[src/rtl/rx_logic_if.sv]
// Receive-side bundle between the link receivers, rx_logic and the router input fifo.
// The master modport belongs to the senders/fifo side; the slave modport belongs to rx_logic.
interface rx_logic_if #(
  parameter int SIZE       = 8,
  parameter int PORT_COUNT = 5
);
  logic [PORT_COUNT-1:0]      fifo_push_req;
  logic [PORT_COUNT-1:0]      fifo_push_ack;
  logic [PORT_COUNT*SIZE-1:0] fifo_push_data;
  logic                       fifo_write;
  logic [SIZE-1:0]            fifo_item_in;
  logic                       fifo_full;
  logic                       fifo_almost_full;

  modport master (
    output fifo_push_req, fifo_push_data, fifo_full, fifo_almost_full,
    input  fifo_push_ack, fifo_write, fifo_item_in
  );

  modport slave (
    input  fifo_push_req, fifo_push_data, fifo_full, fifo_almost_full,
    output fifo_push_ack, fifo_write, fifo_item_in
  );
endinterface

[src/rtl/rx_logic.sv]
// Round-robin arbiter over PORT_COUNT 2-phase req/ack receivers, pushing at most
// one flit per cycle into the router input fifo while the fifo has room.
module rx_logic #(
  parameter int ID         = -1,
  parameter int SIZE       = 8,
  parameter int PORT_COUNT = 5
) (
  input  logic       clk,
  input  logic       reset,
  rx_logic_if.slave  rx
);

  localparam int IDX_W = (PORT_COUNT > 1) ? $clog2(PORT_COUNT) : 1;

  logic [SIZE-1:0]       slice [PORT_COUNT];
  logic [PORT_COUNT-1:0] pend_p0;
  logic                  room_p0;
  logic                  grant_vld_p0;
  logic [IDX_W-1:0]      grant_p0;
  logic [IDX_W-1:0]      scan_p0;
  logic [SIZE-1:0]       sel_data_p0;
  logic [IDX_W-1:0]      last;
  int                    scan_idx;

  for (genvar k = 0; k < PORT_COUNT; k++) begin : g_slice
    assign slice[k] = rx.fifo_push_data[k*SIZE +: SIZE];
  end

  // Stage p0: pending detection, room check and round-robin scan from last+1
  always_comb begin
    pend_p0      = rx.fifo_push_req ^ rx.fifo_push_ack;
    // A write already presented with one slot left consumes that slot.
    room_p0      = ~rx.fifo_full & ~(rx.fifo_write & rx.fifo_almost_full);
    grant_vld_p0 = 1'b0;
    grant_p0     = '0;
    scan_p0      = '0;
    sel_data_p0  = '0;
    scan_idx     = 0;
    for (int i = 1; i <= PORT_COUNT; i++) begin
      scan_idx = int'(last) + i;
      if (scan_idx >= PORT_COUNT) scan_idx = scan_idx - PORT_COUNT;
      scan_p0 = IDX_W'(scan_idx);
      if (!grant_vld_p0 && pend_p0[scan_p0]) begin
        grant_vld_p0 = 1'b1;
        grant_p0     = scan_p0;
        sel_data_p0  = slice[scan_p0];
      end
    end
  end

  // Stage p1: registered fifo push, ack toggle and priority pointer
  always_ff @(posedge clk) begin
    if (reset) begin
      rx.fifo_push_ack <= '0;
      rx.fifo_write    <= 1'b0;
      rx.fifo_item_in  <= '0;
      last             <= IDX_W'(PORT_COUNT - 1);
    end else if (room_p0 && grant_vld_p0) begin
      assert (pend_p0[grant_p0])
        else $error("rx_logic %0d: grant to idle port %0d", ID, grant_p0);
      rx.fifo_item_in            <= sel_data_p0;
      rx.fifo_write              <= 1'b1;
      rx.fifo_push_ack[grant_p0] <= ~rx.fifo_push_ack[grant_p0];
      last                       <= grant_p0;
    end else begin
      rx.fifo_write <= 1'b0;
    end
  end

endmodule
[src/flat_wrapper.sv]
// flat-port wrapper written by rule: the top's interface ports become plain ports
module rx_logic_flat 
#(
  parameter int ID         = -1,
  parameter int SIZE       = 8,
  parameter int PORT_COUNT = 5
)
  (clk, reset, rx_fifo_push_req, rx_fifo_push_data, rx_fifo_full, rx_fifo_almost_full, rx_fifo_push_ack, rx_fifo_write, rx_fifo_item_in);
  rx_logic_if #(.SIZE(SIZE), .PORT_COUNT(PORT_COUNT)) rx_i ();
  input  logic clk;
  input  logic reset;
  input wire logic [$bits(rx_i.fifo_push_req)-1:0] rx_fifo_push_req;
  input wire logic [$bits(rx_i.fifo_push_data)-1:0] rx_fifo_push_data;
  input wire logic [$bits(rx_i.fifo_full)-1:0] rx_fifo_full;
  input wire logic [$bits(rx_i.fifo_almost_full)-1:0] rx_fifo_almost_full;
  output wire logic [$bits(rx_i.fifo_push_ack)-1:0] rx_fifo_push_ack;
  output wire logic [$bits(rx_i.fifo_write)-1:0] rx_fifo_write;
  output wire logic [$bits(rx_i.fifo_item_in)-1:0] rx_fifo_item_in;
  assign rx_i.fifo_push_req = rx_fifo_push_req;
  assign rx_i.fifo_push_data = rx_fifo_push_data;
  assign rx_i.fifo_full = rx_fifo_full;
  assign rx_i.fifo_almost_full = rx_fifo_almost_full;
  assign rx_fifo_push_ack = rx_i.fifo_push_ack;
  assign rx_fifo_write = rx_i.fifo_write;
  assign rx_fifo_item_in = rx_i.fifo_item_in;
  rx_logic #(.ID(ID), .SIZE(SIZE), .PORT_COUNT(PORT_COUNT)) u_core (.clk(clk), .reset(reset), .rx(rx_i));
endmodule
[config.mk]
export PLATFORM = asap7
export DESIGN_NAME = rx_logic_flat
export DESIGN_NICKNAME = d
export VERILOG_FILES = /design/src/rtl/rx_logic_if.sv /design/src/rtl/rx_logic.sv /design/src/flat_wrapper.sv
export SDC_FILE = /design/constraint.sdc
export NUM_CORES = 1
export LEC_CHECK = 0
export BUFFER_PORTS_ARGS = -buffer_cell BUFx2_ASAP7_75t_R
export CORE_MARGIN = 1
export CORE_UTILIZATION = 55
export CORNER = TC
export CTS_BUF_LIST = BUFx16f_ASAP7_75t_R
export CTS_CLUSTER_SIZE = 20
export DETAILED_ROUTE_END_ITERATION = 8
export PLACE_DENSITY_LB_ADDON = 0.1
export SETUP_SLACK_MARGIN = 20.0
export SLEW_MARGIN = 20
export SYNTH_ARGS = -nofsm -noshare
export SYNTH_HDL_FRONTEND = slang
export SYNTH_SLANG_ARGS = --single-unit
[constraint.sdc]
# times in ps, capacitances in fF
create_clock -name clk -period 580 [get_ports clk]
set_clock_uncertainty 5 [all_clocks]
set_input_delay 29 -clock clk [delete_from_list [all_inputs] [get_ports clk]]
set_output_delay 29 -clock clk [all_outputs]
set_load 5 [all_outputs]
==> results of run 1 <==
layout make-up:
class                      count  area [um2]
tap                           72        2.10
fill                         547        36.5
clock inverter                 1      0.0437
inverter                      25        1.20
clock buffer                   3       0.962
multi-input combinational    404        43.8
sequential                    17        4.97
timing repair buffer          77        5.95
kinds of logic (layout without fill, tap and decap cells):
group,count (synthesis),count (layout),synth area share [%]
buffers and inverters,65,106,8.71
AND/OR/NAND/NOR,169,169,28.9
flip-flops,17,17,9.28
XOR/XNOR,9,9,2.81
adder cells (fa/ha/maj),1,1,0.246
AO/OA/AOI/OAI,225,225,50.0
registers in the layout, summed over array words and instances, names as in the netlist:
register	flops
u_core.last	3
u_core.rx.fifo_item_in	8
u_core.rx.fifo_push_ack	5
u_core.rx.fifo_write	1
per-stage QoR:
stage / util [%] / total power, mW / hold slack [ps]
global route: 61.8 / 0.828 / 13.6
CTS: 61.8 / 0.795 / 12.7
finish: 61.8 / 0.807 / 13.2
floorplan: - / 0.672 / 19.7
detailed placement: 60.7 / 0.744 / 51.3
global placement: 60.7 / 0.739 / 51.8
power groups by stage:
stage / clock [mW] / combinational (mW) / sequential, mW
after CTS: 0.0506 / 0.677 / 0.0675
after detailed placement: 0 / 0.675 / 0.0682
after floorplan: 0 / 0.607 / 0.0655
after global placement: 0 / 0.671 / 0.0681
after global routing: 0.0521 / 0.708 / 0.0683
final: 0.0507 / 0.689 / 0.0674
critical path: cells and delay by family (launching register included):
family	cells	cell delay, ps
flops	1	53
compound gates	6	249
simple gates	3	126
buf+inv	2	63
final timing paths:
kind | startpoint | endpoint | slack, ps | depth (start not counted)
max | u_core.last[2] | u_core.rx.fifo_item_in[0] | 57 | 11
min | reset | u_core.last[0] | 13 | 2
max reg2reg | u_core.last[2] | u_core.rx.fifo_item_in[0] | 57 | 11
min reg2reg | u_core.rx.fifo_item_in[6] | u_core.rx.fifo_item_in[6] | 69 | 2
per-layer routing:
metal	vias up	global-route usage (%)	wire, um
M2	2855	34.1	547
M3	581	27.3	761
M4	47	2.50	265
M6	0	0	0
M5	0	2.05	36
M7	-	0	0
M1	1987	-	-
cells in the mapped netlist, types with 4 or more instances:
cell type,n
AOI211x1,6
BUFx2,33
DFFHQNx1,17
AND2x2,54
NOR2x1,10
INVx1,22
OA21x2,15
AO32x1,17
OR3x1,14
OR2x2,7
AO221x1,31
AND3x1,48
AO222x2,16
NAND2x1,17
BUFx6f,4
OR4x1,4
AO22x1,17
AOI21x1,7
AO21x1,79
OA211x2,27
XNOR2x2,5
==> results.py, run 1 <==
metrics = {
    "timing": {
        "maxSlewHeadroom_pct": 60.3,
        "setup_tns_ps": 0,
        "maxSlewViolCount": 0,
        "worst_slew_pin_slew_ps": 127,
        "timing.final.crit_period_ps": 523,
        "period_share_pct": 90.3,
        "max_freq_mhz": 1910,
        "rsz0062_at_grt": "false",
        "fin_ws_ps": 56.5,
        "setup_violations": 0,
        "final_hold_viol_count": 0,
    },
    "floorplanning": {
        "die_h_um": 11.9,
        "dieArea_um2": 141,
        "ioPinCount": 63,
        "die_w_um": 11.9,
        "start_util_pct": 55.9,
        "coreArea_um2": 95.5,
        "rows": 36,
    },
    "clocking": {
        "cts_buffers": 3,
        "cts_tree": "built",
        "clkTransAtPathRegs_ps": 10,
        "cts_resized": 0,
        "htree_num_levels": 1,
        "cts_max_path_buffers": 2,
        "clkSinkCount": 17,
        "clk_latency_ps": 37,
        "hold_buffers": 0,
        "post-cts-setup-buffer-count": 0,
        "ctsRootBufferMaster": "BUFx16f",
    },
    "power": {
        "power_density_nw_per_um2": 13700,
        "power_leakage_nw": 48.9,
        "seq_power_share_pct": 8.3,
        "power.switching_uw": 386,
        "p_comb_share_pct": 85.4,
        "power.internal_uw": 420,
        "p_clk_share_pct": 6.3,
        "p_sw_share_pct": 47.9,
        "peakVddDrop_mv": 4.83,
    },
    "detailed_routing": {
        "vias_per_cell": 9.13,
        "antenna_left": 0,
        "drc": 0,
        "firstDrtPassIters": 4,
        "wl_per_cell_um": 2.69,
        "routed_wl_um": 1610,
        "drt_iter0_drc": 202,
        "vias": 5470,
    },
    "global_routing": {
        "grt_pass1_wl_um": 2450,
        "grt_overflow_total": 0,
        "grt_usage_pct": 13.6,
        "grt_max_degree": 36,
        "first_global_vias": 4668,
    },
    "yosys": {
        "ys_top_cells_by_area": "AO21x1 (13%), DFFHQNx1 (9.3%), AND2x2 (8.8%)",
        "yosysWarnings": 1,
        "synthCells": 486,
        "syn-num-nets": 535,
        "synth_top_cell_by_area": "AO21x1",
        "yosysSeqAreaShare_pct": 9.28,
        "netlist.area_leader.share_pct": 12.9,
        "ys_async_sr_fraction_pct": 0,
        "synth-seq-cells": 17,
        "ys_types": 47,
        "syn-cell-area_um2": 53.4,
        "yosys_most_used_dff": "DFFHQNx1",
        "postSynthAreaPerCell_um2": 0.110,
    },
    "cells_and_area": {
        "final_cell_mix": "AO21x1 (79), BUFx2 (62), AND2x2 (54), AND3x1 (48), AO221x1 (31)",
        "diodes": 0,
        "final_nets": 577,
        "final_common_cell": "AO21x1",
        "stdcell_area_um2": 59.0,
        "fin_cells": 599,
        "syn2layout_area_growth_pct": 10.5,
        "drive_above_1_share_pct": 42.1,
    },
    "placed_design": {
        "dp_hpwl_um": 1110,
        "port_buffers": 62,
        "dpl_cell_area_um2": 58.0,
        "dp_worst_setup_slack_ps": 65.3,
        "gp_congestion": 0.601,
        "dp_cells": 595,
    },
    "worst_hold_path": {
        "hold_path.class": "input pin to flip-flop",
    },
    "job": {
        "drv_cap": 0,
    },
    "critical_path": {
        "worstSetupStartpointType": "flip-flop",
        "crit_top_cell": "OA211x2",
        "path_max_fanout": 35,
        "critPathKind": "flip-flop to flip-flop",
        "required_ps": 598,
        "slowest_stage": "AND3x1",
        "worstPathArrival_ps": 541,
        "end_kind": "flip-flop",
        "slowest_delay_ps": 68,
        "path_cells": "BUFx6f, INVx5, OR3x1, OA211x2, AO221x2, AOI211x1, AND3x1, AO32x1, AO221x1, OR4x1, OA211x2",
    },
    "outcome": {
        "run_status": "finished clean",
    },
}
Note: power is estimated with default switching activity, not from simulation.
==> inputs of run 2 (changes only) <==
--- a/config.mk
+++ b/config.mk
@@ -5,7 +5,7 @@
 export SDC_FILE = /design/constraint.sdc
 export NUM_CORES = 1
 export LEC_CHECK = 0
-export BUFFER_PORTS_ARGS = -buffer_cell BUFx2_ASAP7_75t_R
+export BUFFER_PORTS_ARGS = -buffer_cell BUFx4_ASAP7_75t_R
 export CORE_MARGIN = 1
 export CORE_UTILIZATION = 55
 export CORNER = TC
==> run 2 against run 1 <==
Against the previous run:
- die area stayed put
- register-to-register slack worse by 8 ps
- worst hold slack got worse by 0.35 ps
- non-clock buffer count up 1
- sequential cell count did not move
- largest cell class unchanged
- highest routed layer is now M6
==> results.py, run 2 (synthesized netlist as in run 1, its figures left out) <==
metrics = {
    "job": {
        "drv_cap": 0,
    },
    "timing": {
        "setup_violations": 0,
        "maxSlewHeadroom_pct": 60.6,
        "timing.final.crit_period_ps": 531,
        "fin_ws_ps": 48.7,
        "period_share_pct": 91.6,
        "worst_slew_pin_slew_ps": 126,
        "max_freq_mhz": 1880,
        "final_hold_viol_count": 0,
        "setup_tns_ps": 0,
        "maxSlewViolCount": 0,
        "rsz0062_at_grt": "false",
    },
    "critical_path": {
        "rrSetupSlack_ps": 49,
        "end_kind": "flip-flop",
        "rr_startpoint": "u_core.last[2]",
        "path_max_fanout": 35,
        "path_cells": "BUFx6f, AND2x4, XNOR2x2, AO32x1, AO32x1, AOI211x1, OA211x2, OR4x2, NOR2x2, AND4x1, OA21x2",
        "reg2reg_to": "u_core.rx.fifo_push_ack[1]",
        "critPathKind": "flip-flop to flip-flop",
        "slowest_delay_ps": 65,
        "worstSetupStartpointType": "flip-flop",
        "ff2ff_path_depth": 11,
        "worstPathArrival_ps": 552,
        "slowest_stage": "OA211x2",
        "crit_top_cell": "AO32x1",
        "required_ps": 601,
    },
    "placed_design": {
        "dp_worst_setup_slack_ps": 65.9,
        "gp_congestion": 0.623,
        "dp_cells": 596,
        "dp_hpwl_um": 1140,
        "port_buffers": 62,
    },
    "clocking": {
        "cts_resized": 0,
        "cts_buffers": 3,
        "cts_max_path_buffers": 2,
        "clkTransAtPathRegs_ps": 12,
        "cts_tree": "built",
        "hold_buffers": 0,
        "ctsRootBufferMaster": "BUFx16f",
        "clkSinkCount": 17,
        "htree_num_levels": 1,
        "clk_latency_ps": 37,
        "post-cts-setup-buffer-count": 0,
    },
    "detailed_routing": {
        "routed_wl_um": 1610,
        "wl_m2_um": 509,
        "drc": 0,
        "wl_per_cell_um": 2.68,
        "dr_wl_m3_um": 757,
        "drt_iter0_drc": 234,
        "vias": 5548,
        "vias_per_cell": 9.25,
        "dr_wl_m4_um": 295,
        "antenna_left": 0,
        "firstDrtPassIters": 4,
    },
    "floorplanning": {
        "die_w_um": 11.9,
        "coreArea_um2": 95.5,
        "ioPinCount": 63,
        "start_util_pct": 55.9,
        "dieArea_um2": 141,
        "rows": 36,
        "die_h_um": 11.9,
    },
    "cells_and_area": {
        "diodes": 0,
        "multi_input_comb_area_um2": 43.8,
        "drive_above_1_share_pct": 42.4,
        "fin_cells": 600,
        "register_area_um2": 4.97,
        "final_nets": 578,
        "top_register": "u_core.rx.fifo_item_in",
        "utilization_pct": 63.8,
        "final_cell_mix": "AO21x1 (79), BUFx4 (62), AND2x2 (54), AND3x1 (48), AO221x1 (31)",
        "top_regs": "u_core.rx.fifo_item_in (8), u_core.rx.fifo_push_ack (5), u_core.last (3)",
        "final_common_cell": "AO21x1",
        "largest_register_ff_count": 8,
        "syn2layout_area_growth_pct": 14.1,
        "fillers": 568,
    },
    "power": {
        "p_sw_share_pct": 47.2,
        "power.internal_uw": 430,
        "power_leakage_nw": 52.6,
        "seq_power_share_pct": 8.4,
        "power_uw": 814,
        "power.switching_uw": 384,
        "p_comb_share_pct": 85.3,
        "peakVddDrop_mv": 5.41,
        "power_density_nw_per_um2": 13400,
        "p_clk_share_pct": 6.3,
    },
    "global_routing": {
        "grt_overflow_total": 0,
        "grt_usage_pct": 13.6,
        "first_global_vias": 4772,
        "grt_pass1_wl_um": 2450,
        "grt_max_degree": 36,
    },
    "worst_hold_path": {
        "hold_path.class": "input pin to flip-flop",
        "holdPathEnd": "u_core.last[0]",
        "hold_start": "reset",
        "whs_path_depth": 2,
    },
    "outcome": {
        "run_status": "finished clean",
    },
}
[run 2: changes by cell type in the layout (fill, tap and decap cells not counted)]
cell / previous run / this run
BUFx2: 62 / 0
BUFx3: 13 / 14
BUFx4: 0 / 62
INVx1: 23 / 22
INVx2: 1 / 2
[run 2: stage by stage]
| step | hold WS [ps] | area [um2] |
|---|---|---|
| 6_report | 12.8 | 60.9 |
| 5_1_grt | 13.0 | 60.9 |
| 4_1_cts | 13.5 | 60.9 |
| 3_5_place_dp | 52.8 | 59.9 |
| 3_3_place_gp | 52.2 | 59.9 |
| 2_1_floorplan | 19.7 | 53.4 |
[run 2: layer usage]
layer,part of all wire [%],track usage [%]
M7,0,0
M4,18,4.22
M3,47,27.5
M6,0.25,0
M5,2.4,1.72
M2,32,32.3
[run 2: layout make-up]
class / count / share of cell area (%)
multi-input combinational: 404 / 71.9
timing repair buffer: 78 / 12.9
clock inverter: 1 / 0.0957
sequential: 17 / 8.16
inverter: 25 / 1.96
clock buffer: 3 / 1.58
tap: 72 / 3.44
[run 2: worst max-delay path by stage]
stage	start	endpoint	slack, ps	depth (start not counted)
floorplan	u_core.rx.fifo_push_ack[0]	u_core.rx.fifo_push_ack[1]	124	10
global placement	u_core.last[2]	u_core.rx.fifo_push_ack[1]	73	11
detailed placement	u_core.last[2]	u_core.rx.fifo_push_ack[1]	66	11
CTS	u_core.last[2]	u_core.rx.fifo_push_ack[1]	71	11
global route	u_core.last[2]	u_core.rx.fifo_push_ack[1]	43	11
finish	u_core.last[2]	u_core.rx.fifo_push_ack[1]	49	11
[run 2: worst max-delay path, delay by kind of cell, from the launching register on]
kind | cells | cell delay [ps]
XOR/XNOR | 1 | 58
AND/OR/NAND/NOR | 4 | 158
flip-flops | 1 | 52
buffers and inverters | 1 | 30
AO/OA/AOI/OAI | 5 | 195
[run 2: power groups by stage]
stage | clock, mW | sequential (mW) | combinational [mW]
after detailed placement | 0 | 0.0690 | 0.683
after floorplan | 0 | 0.0655 | 0.607
after global placement | 0 | 0.0687 | 0.680
after global routing | 0.0527 | 0.0690 | 0.717
after CTS | 0.0514 | 0.0682 | 0.685
final | 0.0512 | 0.0683 | 0.695
==> inputs of run 3 (changes only) <==
--- a/config.mk
+++ b/config.mk
@@ -12,7 +12,7 @@
 export CTS_BUF_LIST = BUFx16f_ASAP7_75t_R
 export CTS_CLUSTER_SIZE = 20
 export DETAILED_ROUTE_END_ITERATION = 8
-export PLACE_DENSITY_LB_ADDON = 0.1
+export PLACE_DENSITY = 0.79
 export SETUP_SLACK_MARGIN = 20.0
 export SLEW_MARGIN = 20
 export SYNTH_ARGS = -nofsm -noshare
==> run 3 against run 2 <==
Against the previous run:
- sequential cell count unchanged
- via count decreased by 0.40%
- clock power about the same
- worst hold slack improved by 1.9 ps
- non-clock buffer count decreased by 1
- die area unchanged
- sequential share of layout area about the same
- fmax decreased by 0.44%
- total power increased by 0.24%
- count of clock-buffer cells in the layout unchanged
- sequential power about the same
- critical path depth decreased by 1
- largest cell class unchanged
- largest power group unchanged
==> results.py, run 3 (synthesized netlist as in run 1, its figures left out) <==
metrics = {
    "floorplanning": {
        "coreArea_um2": 95.5,
        "die_w_um": 11.9,
        "rows": 36,
        "ioPinCount": 63,
        "dieArea_um2": 141,
        "start_util_pct": 55.9,
        "die_h_um": 11.9,
    },
    "cells_and_area": {
        "final_nets": 577,
        "fillers": 530,
        "top_regs": "u_core.rx.fifo_item_in (8), u_core.rx.fifo_push_ack (5), u_core.last (3)",
        "largest_register_ff_count": 8,
        "syn2layout_area_growth_pct": 13.8,
        "fin_cells": 599,
        "stdcell_area_um2": 60.8,
        "diodes": 0,
        "final_common_cell": "AO21x1",
        "top_register": "u_core.rx.fifo_item_in",
        "drive_above_1_share_pct": 42.3,
        "final_cell_mix": "AO21x1 (79), BUFx4 (62), AND2x2 (54), AND3x1 (48), AO221x1 (31)",
    },
    "timing": {
        "timing.final.crit_period_ps": 534,
        "max_freq_mhz": 1870,
        "period_share_pct": 92.0,
        "whs_ps": 14.7,
        "setup_tns_ps": 0,
        "final_hold_viol_count": 0,
        "rsz0062_at_grt": "false",
        "maxSlewViolCount": 0,
        "worst_slew_pin_slew_ps": 125,
        "maxSlewHeadroom_pct": 61.1,
        "setup_violations": 0,
    },
    "global_routing": {
        "grt_overflow_total": 0,
        "grt_usage_pct": 13.6,
        "grt_pass1_wl_um": 2450,
        "first_global_vias": 4836,
        "grt_max_degree": 36,
    },
    "job": {
        "drv_cap": 0,
    },
    "detailed_routing": {
        "dr_wl_m3_um": 763,
        "vias": 5526,
        "drc": 0,
        "firstDrtPassIters": 4,
        "wl_per_cell_um": 2.68,
        "vias_per_cell": 9.23,
        "wl_m2_um": 516,
        "antenna_left": 0,
        "drt_iter0_drc": 225,
        "routed_wl_um": 1610,
        "dr_wl_m4_um": 281,
    },
    "critical_path": {
        "worstPathArrival_ps": 554,
        "end_kind": "flip-flop",
        "critPathKind": "flip-flop to flip-flop",
        "required_ps": 601,
        "worstSetupStartpointType": "flip-flop",
        "path_max_fanout": 27,
    },
    "clocking": {
        "cts_buffers": 3,
        "htree_num_levels": 1,
        "post-cts-setup-buffer-count": 0,
        "cts_max_path_buffers": 2,
        "ctsRootBufferMaster": "BUFx16f",
        "clkSinkCount": 17,
        "cts_resized": 0,
        "hold_buffers": 0,
        "clk_latency_ps": 37,
        "clkTransAtPathRegs_ps": 11,
        "cts_tree": "built",
    },
    "power": {
        "power_density_nw_per_um2": 13400,
        "peakVddDrop_mv": 5.41,
        "power_leakage_nw": 52.3,
    },
    "placed_design": {
        "dpl_cell_area_um2": 59.8,
        "dp_hpwl_um": 1150,
        "dp_cells": 595,
        "port_buffers": 62,
        "gp_congestion": 0.627,
    },
    "outcome": {
        "run_status": "finished clean",
    },
    "worst_hold_path": {
        "hold_path.class": "input pin to flip-flop",
    },
}
run 3: metrics by stage:
step / total power, mW / util, % / setup slack (ps)
floorplan: 0.672 / - / 124
global placement: 0.744 / 62.6 / 59.4
detailed placement: 0.752 / 62.6 / 48.5
CTS: 0.803 / 63.6 / 54.1
global route: 0.837 / 63.6 / 31.8
finish: 0.816 / 63.6 / 46.3
run 3: critical path, cell delays in order (launching register included):
cell      delay (ps)
DFFHQNx1          76
INVx2             64
MAJx2             44
AO221x1           34
AO21x2            34
AOI211x1          59
OA211x2           65
OR4x2             61
NOR2x2            21
AND4x1            32
OA21x2            22
run 3: final timing paths:
kind / from / end / slack [ps] / depth (start not counted)
hold / removal: reset / u_core.rx.fifo_write / 15 / 2
setup / recovery: u_core.last[0] / u_core.rx.fifo_push_ack[1] / 46 / 10
setup reg to reg: u_core.last[0] / u_core.rx.fifo_push_ack[1] / 46 / 10
hold reg to reg: u_core.rx.fifo_item_in[7] / u_core.rx.fifo_item_in[7] / 68 / 2
run 3: layout make-up:
class,count,area [um2],share of cell area (%)
multi-input cells,404,43.8,72.1
repair buffers,77,7.70,12.7
flip-flops and latches,17,4.97,8.18
well taps,72,2.10,3.45
inverters,25,1.20,1.97
clock buffers,3,0.962,1.58
clock inverters,1,0.0583,0.0959
run 3: routing by layer:
layer	track usage [%]	vias up	part of all wire [%]
M1	-	1991	-
M2	31.9	2855	32
M3	27.7	612	48
M4	3.93	66	17
M5	2.32	2	2.7
M6	0	0	0.062
M7	0	-	0
run 3: where the power goes:
| group | switching, mW | total (mW) | internal, mW |
|---|---|---|---|
| combinational | 0.361 | 0.697 | 0.335 |
| sequential | 0.0110 | 0.0681 | 0.0571 |
| clock | 0.0150 | 0.0512 | 0.0362 |
| total | 0.387 | 0.816 | 0.429 |
